`src/rtl/digital_fll_ctrl.sv`:
```
// Frequency-locked-loop controller for a ring-oscillator clock source.
// Counts DCO cycles per reference (osc) period and steps a thermometer
// trim code until the measured count matches the programmed divide ratio.
module digital_fll_ctrl #(
  parameter int unsigned TRIM_WIDTH = 26,
  parameter int unsigned DIV_WIDTH  = 5,
  parameter int unsigned CNT_WIDTH  = 7,
  parameter int unsigned TRIM_INIT  = 13,
  parameter int unsigned TOL        = 0,
  parameter int unsigned COARSE_THR = 4,
  parameter int unsigned LOCK_COUNT = 4
) (
  input  logic                  clock,
  input  logic                  reset,
  input  logic                  enable,
  input  logic                  dco,
  input  logic                  osc,
  input  logic [DIV_WIDTH-1:0]  div,
  input  logic [TRIM_WIDTH-1:0] ext_trim,
  output logic [TRIM_WIDTH-1:0] trim,
  output logic                  locked,
  output logic [CNT_WIDTH-1:0]  meas,
  output logic                  meas_valid
);

  localparam int unsigned TVW = $clog2(TRIM_WIDTH + 1);
  localparam int unsigned LKW = $clog2(LOCK_COUNT + 1);
  localparam int unsigned EW  = CNT_WIDTH + 1;

  typedef enum logic [1:0] {StIdle, StArm, StTrack, StLocked} state_e;

  state_e               state_q;
  logic                 osc_meta_q, osc_sync_q, osc_hist_q;
  logic                 rise;
  logic [CNT_WIDTH-1:0] cnt_q, cnt_inc;
  logic [TVW-1:0]       tval_q, tval_inc, tval_dec;
  logic [LKW-1:0]       lk_q, lk_inc;
  logic                 lock_hit;
  logic [EW-1:0]        err, err_abs;
  logic                 in_band, too_fast;
  logic [TVW:0]         tval_ext, step_ext, tval_sum;

  function automatic logic [TRIM_WIDTH-1:0] thermo(input logic [TVW-1:0] lvl);
    logic [TRIM_WIDTH-1:0] t;
    for (int i = 0; i < int'(TRIM_WIDTH); i++) begin
      t[i] = (i < int'(lvl));
    end
    return t;
  endfunction

  // Bring osc into the clock domain and keep one history bit for edge detection.
  always_ff @(posedge clock) begin
    if (reset) begin
      osc_meta_q <= 1'b0;
      osc_sync_q <= 1'b0;
      osc_hist_q <= 1'b0;
    end else begin
      osc_meta_q <= osc;
      osc_sync_q <= osc_meta_q;
      osc_hist_q <= osc_sync_q;
    end
  end

  assign rise = osc_sync_q & ~osc_hist_q;

  // Error, step size and clamped trim candidates for the current count.
  always_comb begin
    cnt_inc  = (&cnt_q) ? cnt_q : cnt_q + 1'b1;
    // Zero-extended subtraction; bit EW-1 is the sign since cnt and div never overflow EW bits.
    err      = {1'b0, cnt_q} - {{(EW - DIV_WIDTH){1'b0}}, div};
    err_abs  = err[EW-1] ? (~err + 1'b1) : err;
    in_band  = (err_abs <= EW'(TOL));
    too_fast = !err[EW-1] && !in_band;
    tval_ext = {1'b0, tval_q};
    step_ext = (err_abs >= EW'(COARSE_THR)) ? (TVW+1)'(2) : (TVW+1)'(1);
    tval_sum = tval_ext + step_ext;
    tval_inc = (tval_sum > (TVW+1)'(TRIM_WIDTH)) ? TVW'(TRIM_WIDTH) : tval_sum[TVW-1:0];
    tval_dec = (tval_ext < step_ext) ? '0 : TVW'(tval_ext - step_ext);
    lk_inc   = (lk_q >= LKW'(LOCK_COUNT)) ? lk_q : lk_q + 1'b1;
    lock_hit = (lk_inc >= LKW'(LOCK_COUNT));
  end

  // Loop FSM with registered trim, lock and measurement outputs.
  always_ff @(posedge clock) begin
    if (reset) begin
      state_q    <= StIdle;
      tval_q     <= TVW'(TRIM_INIT);
      cnt_q      <= '0;
      lk_q       <= '0;
      trim       <= thermo(TVW'(TRIM_INIT));
      locked     <= 1'b0;
      meas       <= '0;
      meas_valid <= 1'b0;
    end else if (!enable) begin
      state_q    <= StIdle;
      tval_q     <= TVW'(TRIM_INIT);
      cnt_q      <= '0;
      lk_q       <= '0;
      trim       <= thermo(tval_q);
      locked     <= 1'b0;
      meas_valid <= 1'b0;
    end else begin
      meas_valid <= 1'b0;
      cnt_q      <= rise ? CNT_WIDTH'(1) : cnt_inc;
      trim       <= dco ? ext_trim : thermo(tval_q);
      unique case (state_q)
        StIdle: begin
          cnt_q   <= '0;
          state_q <= StArm;
        end
        // First rise only aligns the counter to the reference.
        StArm: begin
          if (rise) state_q <= StTrack;
        end
        StTrack, StLocked: begin
          if (rise) begin
            meas       <= cnt_q;
            meas_valid <= 1'b1;
            if (dco || (div == '0)) begin
              lk_q    <= '0;
              locked  <= 1'b0;
              state_q <= StTrack;
            end else if (in_band) begin
              lk_q <= lk_inc;
              if (lock_hit) begin
                locked  <= 1'b1;
                state_q <= StLocked;
              end
            end else begin
              lk_q    <= '0;
              locked  <= 1'b0;
              state_q <= StTrack;
              tval_q  <= too_fast ? tval_inc : tval_dec;
            end
          end
        end
      endcase
      // Pass-through mode freezes the loop; leaving it resumes tracking directly.
      if (dco) begin
        lk_q   <= '0;
        locked <= 1'b0;
        if (state_q == StLocked) state_q <= StTrack;
      end
    end
  end

endmodule

```
`config.mk`:
```
export PLATFORM = ihp-sg13g2
export DESIGN_NAME = digital_fll_ctrl
export DESIGN_NICKNAME = d
export VERILOG_FILES = /design/src/rtl/digital_fll_ctrl.sv
export SDC_FILE = /design/constraint.sdc
export NUM_CORES = 1
export LEC_CHECK = 0
export BUFFER_PORTS_ARGS = -buffer_cell sg13g2_buf_2
export CAP_MARGIN = 20
export CORE_MARGIN = 20
export CORE_UTILIZATION = 50
export DETAILED_ROUTE_END_ITERATION = 8
export PLACE_DENSITY_LB_ADDON = 0.15
export SLEW_MARGIN = 20
export SYNTH_ARGS = -nofsm -noshare
export SYNTH_HDL_FRONTEND = slang
export SYNTH_SLANG_ARGS = --single-unit
```
`constraint.sdc`:
```
create_clock -name clock -period 1.7 [get_ports clock]
set_clock_uncertainty 0.1 [all_clocks]
set_input_delay 0.17 -clock clock [delete_from_list [all_inputs] [get_ports clock]]
set_output_delay 0.17 -clock clock [all_outputs]
set_load 0.01 [all_outputs]
```
# Word level (Yosys, flattened, before mapping)
# Cells that the tools add are included.
# W data, S select, Z words.
# totals
romBits	0
in_bits	36
out_inout_bits	35
reg_bits	55
latchBits	0
ramBits	0
mem_count	0
# op_classes
magnitude_cmp	32
n_div	0
addsub	6
n_shift	0
bitwise	7
multipliers	0
n_reduce_logical	17
n_eq_ne	5
n_mux	24
# op_table
operator	count
$mux W26	2
$lt A5 B5 Y1 const A	10
$lt A4 B5 Y1 const A	8
$lt A3 B5 Y1 const A	4
$mux W2	8
$mux W5	3
$lt A1 B5 Y1 const A	2
$lt A2 B5 Y1 const A	2
$mux W3	3
$reduce_or A3 Y1	3
$add A8 B1 Y8 const B	1
$ge A8 B3 Y1 const B	1
$le A8 B1 Y1 const B	1
$mux W8	1
$not A8 Y8	1
$sub A7 B5 Y8	1
$add A7 B1 Y7 const B	1
$reduce_and A7 Y1	1
$add A5 B2 Y6	1
$ge A3 B3 Y1 const B	2
$gt A6 B5 Y1 const B	1
$mux W1	6
$pmux W2 S3	1
$reduce_and A3 Y1	2
other kinds (18)	25

# Longest topological paths before layout
# Gate-level depths: netlist of run 1.
# logic_depth
ltp_word	11
depth_mapped	12

# Worst setup path before layout of run 1
# No wires, ideal clock.
# synth_path
path_kind	reg2reg
startpoint	reg cnt_q[0]
endpoint	reg tval_q[0]
path_stages_with_launch	11
setup_time_ps	131
n_path_buf	1
path_slack_ps	-155
arrival_time_ps	1625
cell_sequence	dfrbpq_1 -> nor2b_2 -> a221oi_1 -> xor2_1 -> or3_1 -> a221oi_1 -> a21oi_2 -> buf_2 -> nor4_1 -> or4_1 -> nand3_1
# synth_via
elab_chain_cells	10
word_cells_on_any_way	19
cone_classes	add/sub (4); order compare (4); mux (5); bitwise (2); reduce/logical (4)
# synth_lines
item	line_no	rtl
start, declared	35	logic [CNT_WIDTH-1:0] cnt_q, cnt_inc;
start signal, assigned	104	cnt_q <= rise ? CNT_WIDTH'(1) : cnt_inc;
$sub A7 B5 Y8 *	70	err = {1'b0, cnt_q} - {{(EW - DIV_WIDTH){1'b0}}, div};
$not A8 Y8	71	err_abs = err[EW-1] ? (~err + 1'b1) : err;
$add A8 B1 Y8	71	
$mux W8	71	
$ge A8 B3 Y1	75	step_ext = (err_abs >= EW'(COARSE_THR)) ? (TVW+1)'(2) : (TVW+1)'(1);
$mux W2	75	
$add A5 B2 Y6	76	tval_sum = tval_ext + step_ext;
$gt A6 B5 Y1	77	tval_inc = (tval_sum > (TVW+1)'(TRIM_WIDTH)) ? TVW'(TRIM_WIDTH) : tval_sum[TVW-1:0];
$mux W5	77	
$mux W5	133	tval_q <= too_fast ? tval_inc : tval_dec;
end signal, assigned	87	tval_q <= TVW'(TRIM_INIT);
end signal, assigned	96	tval_q <= TVW'(TRIM_INIT);
end signal, assigned	133	
end, declared	36	logic [TVW-1:0] tval_q, tval_inc, tval_dec;
# Mark *: on every way between the ends. The rest lies on a longest branch, timed or not.
# A chain may end at the register's enable or synchronous reset.

# Worst setup path after layout of run 1
# layout_path
startpoint	reg cnt_q[0]
endpoint	reg tval_q[2]
# The elaborated chain is that of the path after synthesis.

==> impl_metrics.tcl, run 1 <==
set metrics [dict create \
    drc 0 \
    antennaDiodeCount 0 \
    multi_input_area_mm2 0.00287 \
    fin_ws_ns -0.202 \
    initial_core_util_pct 52.7 \
    fin_nets 630 \
    drtIter0Drc 144 \
    fin_util_pct 70.3 \
    fin_crit_sh_pct 112 \
    grt_max_degree 9 \
    syn_inst 388 \
    cts_sinks 55 \
    cts_max_level 3 \
    layoutNonFillerInstCount 599 \
    synth_area_mm2 0.00573 \
    fp.coreArea_mm2 0.0109 \
    grt_use_total_pct 7.85 \
    vdd_drop_max_uv 7220 \
    grt_util_metal3_pct 12.8 \
    cp.required_ns 1.72 \
    grt_pass1_vias 3260 \
    hpwlAfterDp_mm 9.79 \
    hold_class "in -> reg" \
    final_layout_size_suffix_gt1_share_pct 20.0 \
    crit_start "cnt_q[0]$_SDFFE_PP0P_" \
    synth_area_leader_cell "dfrbpq_1" \
    cts_max_path_buffers 2 \
    use_metal2_pct 19.4 \
    die_w_um 147 \
    routed_wl_mm 12.4 \
    antenna_found_initial 0 \
    timing.slew.headroom_pct 90.5 \
    place_area_mm2 0.00711 \
    grt_first_pass_wirelength_mm 19.6 \
    tap_cells 0 \
    tightest_slew_ns 0.239 \
    syn_to_final_growth_pct 33.4 \
    timing.rr.start "cnt_q[0]$_SDFFE_PP0P_" \
    hold_violations 0 \
    max_freq_mhz 526 \
    via_per_inst 5.35 \
    top_usage_layer "Metal2" \
    clock_latency_ns 0.23 \
    start_kind "register" \
    rr_worst_depth 13 \
    ys_ff_latch 55 \
    drv_fanout 0 \
    period_minus_slack_ns 1.90 \
    ant_nets 0 \
    cts.clk_slew.worst_paths_ns 0.05 \
    firstDrtPassIters 4 \
    netlist.area_leader.share_pct 47.0 \
    avgSynthCellArea_um2 14.8 \
    path_class "reg -> reg" \
    fin_area_mm2 0.00765 \
    arrival_ns 1.92 \
    finalSetupViolations 7 \
    cap_violations 0 \
    cts_root_buf "buf_4" \
    dp_cells 560 \
    critPathMaxFanout 6 \
    cts_tree "built" \
    p_per_area_mw_per_mm2 320 \
    dp_slack_ns -0.233 \
    dieArea_mm2 0.0216 \
    port_buffers 70 \
    yosysSeqAreaShare_pct 47.0 \
    r2r_slack_ns -0.20 \
    cp-endpoint "tval_q[2]$_SDFFE_PP1P_" \
    via_count 3207 \
    routabilityCongestion 0.526 \
    power.total_mw 2.45 \
    rr_endpoint "tval_q[2]$_SDFFE_PP1P_" \
    nFillCells 577 \
    violations "negative setup slack" \
    slew_violations 0 \
    synth.distinct_cells 34 \
    yosys_warnings 1 \
    metal4_usage_pct 0 \
    leakagePower_nw 232 \
    critPathCaptureType "register" \
    die_h_um 147 \
    status "complete, but fails checks" \
    rows 27 \
    post_drt_wl_per_cell_um 20.8 \
    io_pins 71 \
    synthTopCellsByArea "dfrbpq_1 (47%), a21oi_1 (6.3%), o21ai_1 (6.2%)" \
    seq_area_mm2 0.00270 \
    rsz0062_at_grt "yes" \
    cts_buffers 9 \
    grt_overflow 0 \
]
## cell families (layout without fill, tap and decap cells)
group                  after synthesis  after routing  synth area share (%)
AO/OA/AOI/OAI                       97             97                  16.7
XOR/XNOR                             9              9                  2.28
buffers and inverters               33            190                  4.56
flip-flops                          55             55                  47.0
multiplexers                         2              2                 0.633
other                                1             55                 0.127
AND/OR/NAND/NOR                    191            191                  28.6
## state kept, by name (all words and copies together), names as in the netlist, 2 cells and up
| register | cells |
|---|---|
| meas | 7 |
| lk_q | 3 |
| tval_q | 5 |
| state_q | 2 |
| trim | 26 |
| cnt_q | 7 |
## stage by stage
step	setup TNS, ns	hold WS (ns)
floorplan	-0.533	0.146
global placement	-0.863	0.151
detailed placement	-1.37	0.157
CTS	-0.663	0.00114
global route	-2.34	0.0155
finish	-0.927	0.0233
## timing repair
action / 4_1_cts / 5_1_grt
setup buffers: 7 / 6
hold endpoints to repair: 7 / 3
endpoints found under the setup margin: 8 / 10
gates resized for setup: 9 / 10
hold buffers: 7 / 3
pin swaps: 7 / 16
## synthesized netlist by cell type, drive strengths merged
cell type and count:
a21o 4, a21oi 41, a221oi 10, a22oi 3
and2 16, and3 2, and4 2, buf 21
dfrbpq 55, inv 12, mux2 2, nand2 47
nand2b 13, nand3 15, nand3b 5, nand4 1
nor2 49, nor2b 16, nor3 9, nor4 8
o21ai 39, or2 5, or3 1, or4 2
tiehi 1, xnor2 6, xor2 3
## layer usage
metal   vias to the layer above  wire, µm  share of wire, %
Metal2                     1396      6390                51
Metal4                        0       412               3.3
Metal5                        -         0                 0
Metal3                       78      5640                45
Metal1                     1733         -                 -
## critical path, stage by stage (launching register included)
cell      delay [ns]
dfrbpq_2        0.22
nand3b_1        0.16
and3_1          0.13
buf_1           0.08
nor3_2          0.09
nand3b_1        0.10
a221oi_1        0.08
buf_2           0.11
buf_1           0.07
nand3b_1        0.16
buf_2           0.14
buf_2           0.09
or4_1           0.21
nand3_1         0.05
## worst min-delay path by stage
stage                     cells past startpoint                  start  slack, ns               endpoint
after floorplan                               1  osc_meta_q$_SDFF_PP0_       0.15  osc_sync_q$_SDFF_PP0_
after global placement                        1  osc_meta_q$_SDFF_PP0_       0.15  osc_sync_q$_SDFF_PP0_
after detailed placement                      1  osc_meta_q$_SDFF_PP0_       0.16  osc_sync_q$_SDFF_PP0_
after CTS                                     3           ext_trim[19]      0.001    trim[19]$_SDFF_PP0_
after global routing                          3           ext_trim[18]       0.02    trim[18]$_SDFF_PP0_
final                                         3           ext_trim[18]       0.02    trim[18]$_SDFF_PP0_
## final cells by class
type                    count  area share [%]
clock inverters             1          0.0712
clock buffers              15            2.28
repair buffers            162            18.8
tie cells                  55            5.22
inverters                  12           0.854
flip-flops and latches     55            35.3
multi-input cells         299            37.5
## cells in the final DEF, fill, tap and decap left out, types with 15 or more instances in the layout
cell type  synthesis  final
buf_1             14     71
dfrbpq_1          55     52
a21oi_1           40     36
nand3_1           15     15
buf_2              3     85
nand2_1           46     45
tiehi              1     55
and2_1            16     16
o21ai_1           39     39
nor2_1            48     44
## power breakdown
group          total (mW)  internal, mW  switching, mW
sequential           1.72          1.72        0.00430
clock               0.514         0.237          0.277
combinational       0.210        0.0989          0.111
total                2.45          2.05          0.392
Power figures use the tool's default switching activity.
==> run 2: changes to the inputs <==
--- a/config.mk
+++ b/config.mk
@@ -10,6 +10,7 @@
 export CORE_MARGIN = 20
 export CORE_UTILIZATION = 50
 export DETAILED_ROUTE_END_ITERATION = 8
+export MAX_ROUTING_LAYER = Metal4
 export PLACE_DENSITY_LB_ADDON = 0.15
 export SLEW_MARGIN = 20
 export SYNTH_ARGS = -nofsm -noshare
==> run 2 against run 1 <==
Against the previous run:
- the run still ends with negative setup slack unresolved
- combinational power barely moved
- via count is 0.87% lower
- clock-buffer cell count is the same
- die area unchanged
- sequential cell count stayed put
- critical endpoint unchanged
- non-clock buffer count is 2 higher
- sequential share of layout area shrank 0.18 points
- hold slack worse by 0.0060 ns
- clock power hardly changed
==> impl_metrics.tcl, run 2 (synthesis results as in run 1) <==
set metrics [dict create \
    critPathCaptureType "register" \
    arrival_ns 1.90 \
    drc 0 \
    clock_latency_ns 0.24 \
    dp_cells 560 \
    power.total_mw 2.45 \
    via_per_inst 5.29 \
    cts.clk_slew.worst_paths_ns 0.05 \
    path_class "reg -> reg" \
    rows 27 \
    timing.slew.headroom_pct 90.5 \
    post_drt_wl_per_cell_um 20.7 \
    nFillCells 574 \
    grt_pass1_vias 3285 \
    firstDrtPassIters 4 \
    tightest_slew_ns 0.239 \
    fp.coreArea_mm2 0.0109 \
    die_h_um 147 \
    port_buffers 70 \
    start_kind "register" \
    violations "negative setup slack" \
    hold_class "in -> reg" \
    grt_use_total_pct 10.9 \
    antennaDiodeCount 0 \
    routed_wl_mm 12.4 \
    hold_violations 0 \
    ant_nets 0 \
    whs_path_depth 3 \
    rr_worst_depth 13 \
    timing.rr.start "cnt_q[0]$_SDFFE_PP0P_" \
    drtIter0Drc 150 \
    cts_max_level 3 \
    antenna_found_initial 0 \
    cts_sinks 55 \
    r2r_slack_ns -0.17 \
    cts_tree "built" \
    min_to "trim[18]$_SDFF_PP0_" \
    rr_endpoint "tval_q[2]$_SDFFE_PP1P_" \
    vdd_drop_max_uv 7290 \
    grt_overflow 0 \
    cts_buffers 9 \
    largest_reg_flops 26 \
    fin_ws_ns -0.173 \
    die_w_um 147 \
    fin_util_pct 70.7 \
    routabilityCongestion 0.652 \
    hpwlAfterDp_mm 9.79 \
    leakagePower_nw 231 \
    tap_cells 0 \
    final_cell_mix "buf_2 (84), buf_1 (73), tiehi (55), dfrbpq_1 (52), nand2_1 (45)" \
    status "complete, but fails checks" \
    layoutNonFillerInstCount 601 \
    cts_root_buf "buf_4" \
    via_count 3179 \
    dieArea_mm2 0.0216 \
    final_layout_size_suffix_gt1_share_pct 20.3 \
    final_common_cell "buf_2" \
    seq_area_mm2 0.00270 \
    finalSetupViolations 7 \
    slew_violations 0 \
    cap_violations 0 \
    reg_top3 "trim x26, cnt_q x7, meas x7" \
    grt_first_pass_wirelength_mm 19.6 \
    p_per_area_mw_per_mm2 319 \
    multi_input_area_mm2 0.00288 \
    grt_max_degree 9 \
    critPathMaxFanout 6 \
    max_freq_mhz 534 \
    fin_nets 632 \
    period_minus_slack_ns 1.87 \
    hp-start "ext_trim[18]" \
    drv_fanout 0 \
    fin_crit_sh_pct 110 \
    cts_max_path_buffers 2 \
    cp.required_ns 1.73 \
    rsz0062_at_grt "yes" \
    regMostFlops "trim" \
    syn_to_final_growth_pct 34.1 \
    holdWs_ns 0.0173 \
    io_pins 71 \
    fin_setup_tns_ns -0.861 \
    initial_core_util_pct 52.7 \
]
-- run 2: power breakdown --
part | switching (mW) | internal, mW
logic | 0.111 | 0.0994
registers | 0.00432 | 1.72
clock network | 0.281 | 0.237
-- run 2: through the flow --
stage / setup slack, ns / instance area, µm²
2_1_floorplan: -0.0955 / 6160
3_3_place_gp: -0.158 / 7110
3_5_place_dp: -0.233 / 7110
4_1_cts: -0.126 / 7510
5_1_grt: -0.306 / 7690
6_report: -0.173 / 7690
-- run 2: cell type report --
type | count | share of cell area [%]
Sequential cell | 55 | 35.1
Timing Repair Buffer | 164 | 19.1
Multi-Input combinational cell | 299 | 37.4
Inverter | 12 | 0.850
Tie cell | 55 | 5.19
Clock inverter | 1 | 0.0708
Clock buffer | 15 | 2.27
-- run 2: per-layer routing --
metal,track usage (%),routed length (µm),share of wire [%]
Metal4,0,421,3.4
Metal3,12.8,5640,45
Metal5,-,0,0
Metal2,19.5,6390,51
-- run 2: critical path: stages, from the launching register on --
cell,delay [ns]
dfrbpq_2,0.22
nand3b_1,0.15
and3_1,0.13
buf_1,0.08
nor3_2,0.09
nand3b_1,0.10
a221oi_1,0.08
buf_2,0.11
buf_1,0.07
nand3b_1,0.16
buf_2,0.14
buf_8,0.08
or4_1,0.20
nand3_1,0.05
-- run 2: timing repair --
item | in CTS | in global routing
setup endpoints to repair | 8 | 10
setup buffers | 7 | 8
gates resized for setup | 9 | 13
pin swaps | 7 | 19
hold endpoints to repair | 7 | 3
hold buffers | 7 | 3
-- run 2: how the worst max path moves through the flow --
stage,startpoint,to,slack [ns]
3_5_place_dp,div[0],tval_q[3]$_SDFFE_PP1P_,-0.23
5_1_grt,cnt_q[0]$_SDFFE_PP0P_,tval_q[0]$_SDFFE_PP1P_,-0.31
6_report,cnt_q[0]$_SDFFE_PP0P_,tval_q[2]$_SDFFE_PP1P_,-0.17
4_1_cts,cnt_q[0]$_SDFFE_PP0P_,tval_q[2]$_SDFFE_PP1P_,-0.13
2_1_floorplan,cnt_q[1]$_SDFFE_PP0N_,tval_q[0]$_SDFFE_PP1P_,-0.1
3_3_place_gp,div[0],tval_q[1]$_SDFFE_PP0P_,-0.16
==> run 3: changes to the inputs <==
--- a/config.mk
+++ b/config.mk
@@ -7,6 +7,7 @@
 export LEC_CHECK = 0
 export BUFFER_PORTS_ARGS = -buffer_cell sg13g2_buf_2
 export CAP_MARGIN = 20
+export CORE_ASPECT_RATIO = 1.5
 export CORE_MARGIN = 20
 export CORE_UTILIZATION = 50
 export DETAILED_ROUTE_END_ITERATION = 8
==> run 3 against run 2 <==
Against the previous run:
- the run still ends with negative setup slack unresolved
- setup slack got worse by 0.065 ns
- clock-buffer cell count unchanged
- power about the same
- largest power group unchanged
- non-clock buffer count unchanged
- core utilization increased by 0.32 points
- maximum frequency fell by 3.3%
- hold slack got worse by 0.00063 ns
- critical path depth increased by 1
==> impl_metrics.tcl, run 3 (synthesis results as in run 1) <==
set metrics [dict create \
    hold_class "in -> reg" \
    period_minus_slack_ns 1.94 \
    tightest_slew_ns 0.242 \
    fin_nets 632 \
    final_cell_mix "buf_2 (80), buf_1 (76), tiehi (55), dfrbpq_1 (52), nand2_1 (45)" \
    firstDrtPassIters 4 \
    fp.coreArea_mm2 0.0108 \
    finalSetupViolations 10 \
    drv_fanout 0 \
    status "complete, but fails checks" \
    drtIter0Drc 194 \
    cts_max_level 3 \
    cts_root_buf "buf_4" \
    drc 0 \
    dieArea_mm2 0.0218 \
    start_kind "register" \
    cap_violations 0 \
    grt_pass1_vias 3140 \
    p_per_area_mw_per_mm2 319 \
    fin_ws_ns -0.238 \
    dp_cells 556 \
    cts.clk_slew.worst_paths_ns 0.05 \
    grt_max_degree 9 \
    grt_use_total_pct 11.3 \
    ant_nets 0 \
    place_area_mm2 0.00708 \
    post_drt_wl_per_cell_um 21.6 \
    io_pins 71 \
    via_count 3378 \
    layoutNonFillerInstCount 601 \
    timing.slew.headroom_pct 90.3 \
    arrival_ns 1.94 \
    routabilityCongestion 0.598 \
    antenna_found_initial 0 \
    r2r_slack_ns -0.24 \
    die_h_um 171 \
    cts_tree "built" \
    cts_sinks 55 \
    largest_reg_flops 26 \
    fin_crit_sh_pct 114 \
    rows 33 \
    power.total_mw 2.45 \
    fin_setup_tns_ns -1.52 \
    cp.required_ns 1.70 \
    hold_violations 0 \
    grt_first_pass_wirelength_mm 19.9 \
    final_common_cell "buf_2" \
    critPathMaxFanout 5 \
    holdWs_ns 0.0167 \
    critPathCaptureType "register" \
    vdd_drop_max_uv 5790 \
    dp_slack_ns -0.255 \
    cts_max_path_buffers 2 \
    initial_core_util_pct 52.9 \
    routed_wl_mm 13.0 \
    leakagePower_nw 234 \
    via_per_inst 5.62 \
    violations "negative setup slack" \
    final_layout_size_suffix_gt1_share_pct 19.8 \
    tap_cells 0 \
    fin_area_mm2 0.00769 \
    max_freq_mhz 516 \
    hpwlAfterDp_mm 10.1 \
    antennaDiodeCount 0 \
    clock_latency_ns 0.24 \
    die_w_um 127 \
    slew_violations 0 \
    grt_overflow 0 \
    path_class "reg -> reg" \
    syn_to_final_growth_pct 34.3 \
    rsz0062_at_grt "yes" \
    cts_buffers 9 \
    regMostFlops "trim" \
    reg_top3 "trim x26, cnt_q x7, meas x7" \
    port_buffers 70 \
    nFillCells 547 \
    fin_util_pct 71.0 \
]
[run 3: cell count changes in the layout (fill, tap and decap cells not counted), sizes merged]
| cell | change |
|---|---|
| buf | +2 |
| dlygate4sd3 | -2 |
[run 3: cell type report]
cell class                 count  area [µm²]  share of cell area (%)
inverter                      12        65.3                   0.849
clock buffer                  15         174                    2.26
tie                           55         399                    5.19
timing repair buffer         164        1480                    19.2
clock inverter                 1        5.44                  0.0708
multi-input combinational    299        2870                    37.3
sequential                    55        2700                    35.1
[run 3: path summary, 6_finish.rpt]
kind / startpoint / end / depth (start not counted)
worst max-delay path: cnt_q[0]$_SDFFE_PP0P_ / tval_q[2]$_SDFFE_PP1P_ / 14
worst min-delay path: ext_trim[19] / trim[19]$_SDFF_PP0_ / 3
worst max register to register: cnt_q[0]$_SDFFE_PP0P_ / tval_q[2]$_SDFFE_PP1P_ / 14
worst min register to register: osc_meta_q$_SDFF_PP0_ / osc_sync_q$_SDFF_PP0_ / 1
[run 3: per-layer routing]
metal   part of all wire [%]  vias to the layer above  global-route usage (%)  wire, µm
Metal1                     -                     1745                       -         -
Metal2                    57                     1463                    24.4      7430
Metal3                    34                      170                    9.61      4410
Metal4                   8.7                        0                   0.282      1120
Metal5                     0                        -                       -         0
[run 3: worst max-delay path: stages, from the launching register on]
cell,delay (ns)
dfrbpq_2,0.21
nand3b_1,0.17
and3_1,0.14
nor4_2,0.16
o21ai_1,0.12
buf_1,0.09
buf_1,0.06
buf_1,0.06
and2_1,0.08
a22oi_1,0.13
buf_1,0.10
nand2_1,0.06
nor3_1,0.13
or4_1,0.12
nand3_1,0.07
[run 3: where the power goes]
part | switching, mW | total [mW] | internal [mW]
registers | 0.00430 | 1.72 | 1.72
logic | 0.115 | 0.214 | 0.0992
clock network | 0.279 | 0.516 | 0.237
[run 3: what timing repair did]
action / in CTS / in global routing
setup endpoints to repair: 10 / 10
pin swaps: 19 / 11
hold buffers: 7 / 1
endpoints found under the hold margin: 6 / 1
setup buffers: 20 / 2
gates resized for setup: 13 / 11
